--- src/rtl/mgt01_alu.sv ---
// Integer ALU of the MicroGT-01 execute stage: RV32I arithmetic, logic, shift and compare with registered outputs.
// Define MGT01_ALU_SERIAL_SHIFT_EN to replace the barrel shifter with a 1-bit-per-cycle iterative shifter.
module mgt01_alu #(
  parameter int DATA_W = 32
) (
  input  logic              clk_i,
  input  logic              rst_i,
  input  logic              valid_i,
  input  logic [DATA_W-1:0] op_A_i,
  input  logic [DATA_W-1:0] op_B_i,
  input  logic [3:0]        ops_i,
  output logic [DATA_W-1:0] result_o,
  output logic              comparison_o,
  output logic              valid_o,
  output logic              fu_state_o
);

  typedef enum logic [3:0] {
    OP_ADD  = 4'd0,  OP_SUB  = 4'd1,  OP_SLL = 4'd2,  OP_SRL = 4'd3,
    OP_SRA  = 4'd4,  OP_AND  = 4'd5,  OP_OR  = 4'd6,  OP_XOR = 4'd7,
    OP_SLT  = 4'd8,  OP_SLTU = 4'd9,  OP_EQ  = 4'd10, OP_NE  = 4'd11,
    OP_LT   = 4'd12, OP_GE   = 4'd13, OP_LTU = 4'd14, OP_GEU = 4'd15
  } alu_ops_e;

  alu_ops_e          op;
  logic [4:0]        shamt;
  logic              lt_s;
  logic              lt_u;
  logic              eq;
  logic [DATA_W-1:0] comb_res;
  logic              comb_cmp;

  assign op    = alu_ops_e'(ops_i);
  assign shamt = op_B_i[4:0];
  assign lt_s  = $signed(op_A_i) < $signed(op_B_i);
  assign lt_u  = op_A_i < op_B_i;
  assign eq    = op_A_i == op_B_i;

  always_comb begin
    comb_res = '0;
    comb_cmp = 1'b0;
    case (op)
      OP_ADD:  comb_res = op_A_i + op_B_i;
      OP_SUB:  comb_res = op_A_i - op_B_i;
      OP_SLL:  comb_res = op_A_i << shamt;
      OP_SRL:  comb_res = op_A_i >> shamt;
      OP_SRA:  comb_res = $unsigned($signed(op_A_i) >>> shamt);
      OP_AND:  comb_res = op_A_i & op_B_i;
      OP_OR:   comb_res = op_A_i | op_B_i;
      OP_XOR:  comb_res = op_A_i ^ op_B_i;
      OP_SLT:  comb_cmp = lt_s;
      OP_SLTU: comb_cmp = lt_u;
      OP_EQ:   comb_cmp = eq;
      OP_NE:   comb_cmp = !eq;
      OP_LT:   comb_cmp = lt_s;
      OP_GE:   comb_cmp = !lt_s;
      OP_LTU:  comb_cmp = lt_u;
      OP_GEU:  comb_cmp = !lt_u;
      default: comb_cmp = 1'b0;
    endcase
    // Set/compare ops report the predicate in bit 0 of the result as well.
    if (ops_i[3]) comb_res = {{(DATA_W-1){1'b0}}, comb_cmp};
  end

`ifdef MGT01_ALU_SERIAL_SHIFT_EN
  logic              busy_reg;
  logic [4:0]        cnt_reg;
  logic [DATA_W-1:0] sh_reg;
  alu_ops_e          sh_op_reg;
  logic [DATA_W-1:0] sh_step;
  logic              is_shift;

  assign is_shift   = (op == OP_SLL) || (op == OP_SRL) || (op == OP_SRA);
  assign fu_state_o = busy_reg;

  always_comb begin
    case (sh_op_reg)
      OP_SLL:  sh_step = {sh_reg[DATA_W-2:0], 1'b0};
      OP_SRA:  sh_step = {sh_reg[DATA_W-1], sh_reg[DATA_W-1:1]};
      default: sh_step = {1'b0, sh_reg[DATA_W-1:1]};
    endcase
  end

  always_ff @(posedge clk_i or posedge rst_i) begin
    if (rst_i) begin
      result_o     <= '0;
      comparison_o <= 1'b0;
      valid_o      <= 1'b0;
      busy_reg     <= 1'b0;
      cnt_reg      <= '0;
      sh_reg       <= '0;
      sh_op_reg    <= OP_SLL;
    end else begin
      valid_o <= 1'b0;
      if (busy_reg) begin
        // Last step writes straight to the output so the pulse lands k edges after issue.
        if (cnt_reg == 5'd1) begin
          result_o     <= sh_step;
          comparison_o <= 1'b0;
          valid_o      <= 1'b1;
          busy_reg     <= 1'b0;
        end else begin
          sh_reg <= sh_step;
        end
        cnt_reg <= cnt_reg - 5'd1;
      end else if (valid_i) begin
        if (is_shift && shamt != 5'd0) begin
          busy_reg  <= 1'b1;
          cnt_reg   <= shamt;
          sh_reg    <= op_A_i;
          sh_op_reg <= op;
        end else begin
          result_o     <= comb_res;
          comparison_o <= comb_cmp;
          valid_o      <= 1'b1;
        end
      end
    end
  end
`else
  assign fu_state_o = 1'b0;

  always_ff @(posedge clk_i or posedge rst_i) begin
    if (rst_i) begin
      result_o     <= '0;
      comparison_o <= 1'b0;
      valid_o      <= 1'b0;
    end else begin
      valid_o <= valid_i;
      if (valid_i) begin
        result_o     <= comb_res;
        comparison_o <= comb_cmp;
      end
    end
  end
`endif

endmodule

--- config.mk ---
export PLATFORM = ihp-sg13g2
export DESIGN_NAME = mgt01_alu
export DESIGN_NICKNAME = d
export VERILOG_FILES = /design/src/rtl/mgt01_alu.sv
export SDC_FILE = /design/constraint.sdc
export NUM_CORES = 1
export LEC_CHECK = 0
export BUFFER_PORTS_ARGS = -buffer_cell sg13g2_buf_4
export CAP_MARGIN = 25
export CORE_MARGIN = 20
export CORE_UTILIZATION = 35
export CTS_CLUSTER_DIAMETER = 100
export DETAILED_ROUTE_END_ITERATION = 7
export GPL_TIMING_DRIVEN = 0
export HOLD_SLACK_MARGIN = 0.15
export SETUP_SLACK_MARGIN = 0.4
export SYNTH_ARGS = -nofsm -noshare
export SYNTH_HDL_FRONTEND = slang
export SYNTH_SLANG_ARGS = --single-unit
export TNS_END_PERCENT = 1
--- constraint.sdc ---
create_clock -name clk_i -period 5.1 [get_ports clk_i]
set_clock_uncertainty 0.2 [all_clocks]
set_input_delay 0.765 -clock clk_i [delete_from_list [all_inputs] [get_ports clk_i]]
set_output_delay 0.765 -clock clk_i [all_outputs]
set_load 0.01 [all_outputs]
==> results.cfg, run 1 <==
[floorplanning]
fp.coreArea_mm2 = 0.0505
die_x_um = 267
ioPinCount = 106
num_tap_cells = 0
start_util = 0.356
rows = 59
dieArea_mm2 = 0.0712
die_y_um = 267

[cells_and_area]
layout.nets = 1974
area_growth_pct = 14.1
finalInstanceArea_mm2 = 0.0205
final_cell_mix = 254 x buf_1, 212 x nor2_1, 188 x a21oi_1, 188 x o21ai_1, 162 x nand2_1
layout_commonest_cell = buf_1
antenna_cells = 0
drive_gt1_frac = 0.0897
fillerInstances = 3425

[placement]
dp_hpwl_um = 57800
placed_area_mm2 = 0.0198
pre_cts_slack_ps = 1350
gp_congestion = 0.639
port_buffers = 55

[global_route]
grt_max_degree = 9
grt_pass1_wl_um = 98800
antenna_found_initial = 0
grtUsageTotal = 0.122
grt_overflow = 0
grt_pass1_vias = 13000

[sta]
relSlewSlack = 0.831
rsz0062_at_grt = false
fmax_mhz = 280
drv_fanout = 0
hold_ws_ps = 226
finalCriticalPeriod_ps = 3580
worstMarginPinSlew_ps = 423
fin_crit_sh = 0.701
final-hold-violation-count = 0
setup_ws_ps = 1520
setup_violations = 0
report.final.slew_viol_count = 0
tns_ps = 0

[clock_tree]
cts_hold_buf = 31
cts_tree = built
clock_path_buffers = 2
numCtsBuffers = 9
clock_sinks = 34
clk_pin_slew_ps = 30
ctsResizeCount = 0
postCtsSetupBuffers = 0
cts_htree_levels = 3
root_buffer = buf_8
clkLatencyLatePin_ps = 170

[power_and_ir_drop]
clock_power_share = 0.161
cellLeakagePower_nw = 1950
p_int_mw = 0.872
power_mw = 1.44
p_seq_frac = 0.281
p_switching_mw = 0.566
ir_drop_mv = 2.84
power_frac_comb = 0.558
switching_share = 0.393
powerDensity_mw_per_mm2 = 70.1

[logic_synthesis]
syn_avg_cell_area_um2 = 10.8
yosysUniqueCellTypes = 42
synth.yosys.warnings = 1
syn-instance-count = 1670
syn_nets = 1741
synth-seq-cells = 34
yosysSeqAreaShare = 0.0925
synthesis.area_mm2 = 0.0180

[route]
vias = 13600
metal4_length_um = 9490
postRouteAntennaNets = 0
wl_metal3_um = 30700
dr.pass1.iters = 5
drt-metal2-wl_um = 27100
post_drt_wl_per_cell_um = 35.7
wirelength_um = 68200
drtIter0Drc = 1228
drc_errors = 0
avgViaCountPerCell = 7.15

[critical_path]
arrival_ps = 3410
setup.worst_path.class = in2reg
end_kind = flop
path_max_fanout = 8
crit_chain = buf_8 > buf_2 > buf_1 > buf_2 > buf_1 > buf_2 > buf_1 > a21oi_1 > mux2_1 > mux2_1 > mux2_1 > nand2_1 > o21ai_1 > a221oi_1 > a22oi_1
crit_path_top_delay_cell = a221oi_1
start_kind = input port
max_stage_delay_ps = 300
worst_ep_required_time_ps = 4940
cpLargestDelayFamily = buffers and inverters
cp_num_buf_inv = 7

[status]
status = finished, final reports clean

[min_path]
hold_path.class = reg2reg

[flow_run]
drv_cap = 0
-- power groups by stage --
stage | Sequential (mW) | Clock, mW | Combinational [mW]
floorplan | 0.414 | 0 | 0.486
global placement | 0.410 | 0 | 0.701
detailed placement | 0.410 | 0 | 0.741
CTS | 0.405 | 0.232 | 0.781
global route | 0.408 | 0.246 | 0.859
finish | 0.405 | 0.232 | 0.803
-- flip-flops by register name, summed over array words and instances, names as in the netlist --
name / cells
comparison_o: 1
result_o: 32
valid_o: 1
-- stage by stage --
stage / utilization / instances
final: 0.407 / 1907
after global routing: 0.407 / 1907
after CTS: 0.407 / 1907
after detailed placement: 0.392 / 1861
after global placement: 0.372 / 1725
after floorplan: - / 1670
-- cell families (layout without fill, tap and decap cells) --
group                  Yosys count  in the layout  share of synthesized area
other                            1              1                   0.000403
XOR/XNOR                        76             76                     0.0613
AO/OA/AOI/OAI                  522            522                      0.296
AND/OR/NAND/NOR                640            640                      0.298
buffers and inverters          288            525                      0.140
multiplexers                   109            109                      0.112
flip-flops                      34             34                     0.0925
-- layout make-up --
cell class	instances	area, um2	share of cell area
multi-input combinational	1347	13800	0.673
timing repair buffer	222	2290	0.112
buffer	203	2060	0.100
sequential	34	1670	0.0811
inverter	85	463	0.0225
clock buffer	9	212	0.0103
clock inverter	6	32.7	0.00159
tie	1	7.26	0.000353
-- tightest hold or removal path, stage by stage, from the launching register on --
cell and delay, ps:
dfrbpq_1 180, nor2_1 80, nor2_1 60, a21o_1 80
-- final timing paths --
path                              start            to  slack [ps]  cells past startpoint
max                           op_B_i[0]   result_o[0]        1520                     15
min                        result_o[20]  result_o[20]         230                      3
min reg2reg                result_o[20]  result_o[20]         230                      3
min in group asynchronous         rst_i  result_o[27]         810                      3
max in group asynchronous         rst_i  result_o[23]        3300                      5
max reg2reg                 result_o[0]   result_o[0]        4080                      3
-- routing by layer --
| metal | part of all wire | global-route usage |
|---|---|---|
| Metal3 | 0.45 | 0.199 |
| Metal2 | 0.40 | 0.273 |
| Metal5 | 0.012 | 0.00134 |
| Metal4 | 0.14 | 0.0243 |
-- cells in the mapped netlist, drive strengths merged --
library cell | count | area, um2
xor2 | 26 | 377
or2 | 16 | 145
tielo | 1 | 7.26
buf | 203 | 2060
inv | 85 | 463
or3 | 4 | 50.8
and3 | 10 | 127
mux2 | 107 | 1940
nand2 | 164 | 1200
a22oi | 39 | 423
nor3 | 43 | 419
nor2b | 36 | 334
xnor2 | 50 | 726
nor4 | 17 | 207
o21ai | 188 | 1710
and2 | 29 | 265
nand3b | 5 | 63.5
or4 | 1 | 14.5
a221oi | 67 | 973
a21oi | 192 | 1760
nor2 | 214 | 1560
dfrbpq | 34 | 1670
nand3 | 32 | 290
mux4 | 2 | 76.2
nand4 | 12 | 131
a21o | 36 | 459
nand2b | 51 | 479
and4 | 6 | 88.9
Note: power is estimated with default switching activity, not from simulation.
==> run 2: changes to the inputs <==
clock period = 3.5 ns   (was 5.1 ns; I/O delays follow)
==> results.cfg, run 2 (synthesis gave the netlist of run 1 again) <==
[route]
post_drt_wl_per_cell_um = 35.8
wirelength_um = 68300
vias = 13700
dr.pass1.iters = 5
wl_metal3_um = 31000
metal4_length_um = 9340
drt-metal2-wl_um = 27300
drc_errors = 0
postRouteAntennaNets = 0
drtIter0Drc = 1296
avgViaCountPerCell = 7.19

[cells_and_area]
regMostFlops = result_o
antenna_cells = 0
top_regs = result_o: 32 flops, comparison_o: 1 flops, valid_o: 1 flops
finalInstanceArea_mm2 = 0.0206
final_util = 0.407
layout.nets = 1977
drive_gt1_frac = 0.0942
largest_register_ffs = 32
layout_commonest_cell = buf_1
area_growth_pct = 14.3
final_cell_mix = 249 x buf_1, 212 x nor2_1, 188 x o21ai_1

[power_and_ir_drop]
cellLeakagePower_nw = 1950
powerDensity_mw_per_mm2 = 102
p_switching_mw = 0.829
power_frac_comb = 0.559
clock_power_share = 0.160
switching_share = 0.394
ir_drop_mv = 4.13
p_seq_frac = 0.281
p_int_mw = 1.27

[clock_tree]
clkLatencyLatePin_ps = 180
cts_htree_levels = 3
clock_sinks = 34
clk_pin_slew_ps = 30
numCtsBuffers = 9
clock_path_buffers = 2
root_buffer = buf_8
cts_tree = built

[sta]
hold_ws_ps = 226
finalCriticalPeriod_ps = 3060
drv_fanout = 0
report.final.slew_viol_count = 0
rsz0062_at_grt = true
worstMarginPinSlew_ps = 405
fin_crit_sh = 0.874
setup_violations = 0
fmax_mhz = 327
final-hold-violation-count = 0
relSlewSlack = 0.838

[global_route]
grt_pass1_vias = 13000
grt_pass1_wl_um = 98800
grt_overflow = 0
grtUsageTotal = 0.122
antenna_found_initial = 0
grt_max_degree = 9

[flow_run]
drv_cap = 0

[critical_path]
rr_startpoint = result_o[11]
path_max_fanout = 8
worst_ep_required_time_ps = 3340
rrSetupSlack_ps = 2480
setup.worst_path.class = in2reg
end_kind = flop
arrival_ps = 2900
start_kind = input port
ff2ff_path_depth = 3
timing.rr.end = result_o[11]

[floorplanning]
ioPinCount = 106
fp.coreArea_mm2 = 0.0505
start_util = 0.356
rows = 59
die_y_um = 267
die_x_um = 267
dieArea_mm2 = 0.0712
num_tap_cells = 0

[min_path]
hold_path.class = reg2reg
min_to = result_o[20]
hp-start = result_o[20]
min_delay_path_depth = 3

[placement]
placed_area_mm2 = 0.0198
port_buffers = 55
gp_congestion = 0.639
dp_hpwl_um = 57800

[status]
status = finished, final reports clean
## run 2: cell count changes in the layout (fill, tap and decap cells not counted), sizes merged
cell / before / now
buf: 403 / 406
## run 2: area by class of cell
class,instances,area [um2]
fill,3424,29900
multi-input combinational,1347,13800
timing repair buffer,225,2330
buffer,203,2060
sequential,34,1670
inverter,85,463
clock buffer,9,212
clock inverter,6,32.7
tie,1,7.26
## run 2: what timing repair did
action	4_1_cts	5_1_grt
hold endpoints to repair	31	0
hold buffers	31	0
pin swaps	1	5
resized for setup	5	3
endpoints found under the setup margin	8	13
setup buffers	0	3
## run 2: critical path, cell delays in order
cell	delay [ps]
buf_8	60
buf_1	140
nand2b_1	110
buf_2	90
buf_1	170
a221oi_1	180
o21ai_1	90
buf_2	100
a21oi_1	130
a221oi_1	70
buf_4	130
o21ai_1	110
nand4_1	190
buf_2	140
o21ai_1	100
o21ai_1	100
mux2_1	150
a21o_2	170
a22oi_1	90
## run 2: routing by layer
layer,part of all wire,vias up,track usage
Metal2,0.40,6379,0.273
Metal4,0.14,61,0.0243
Metal5,0.011,-,0.00134
Metal3,0.45,1047,0.199
Metal1,-,6243,-
## run 2: power by group through the flow
stage                     registers, mW  logic [mW]  clock network, mW
after floorplan                   0.604       0.708                  0
after global placement            0.597        1.02                  0
after detailed placement          0.598        1.08                  0
after CTS                         0.591        1.14              0.339
after global routing              0.594        1.25              0.358
final                             0.591        1.18              0.336
## run 2: worst max-delay path by stage
stage | slack (ps) | cells after the start | startpoint | to
detailed placement | -9 | 15 | op_B_i[0] | result_o[0]
finish | 440 | 19 | op_A_i[0] | result_o[0]
global route | 340 | 19 | op_A_i[0] | result_o[0]
floorplan | 1070 | 16 | op_B_i[5] | result_o[0]
global placement | 520 | 16 | op_B_i[12] | result_o[0]
CTS | 400 | 15 | op_B_i[1] | result_o[0]
## run 2: per-stage QoR
| step | TNS [ps] | power, mW | worst slack, ps | instances |
|---|---|---|---|---|
| floorplan | 0 | 1.31 | 1070 | 1670 |
| global route | 0 | 2.21 | 340 | 1910 |
| CTS | 0 | 2.07 | 401 | 1907 |
| finish | 0 | 2.10 | 440 | 1910 |
| global placement | 0 | 1.62 | 522 | 1725 |
| detailed placement | -9.17 | 1.68 | -9.17 | 1861 |
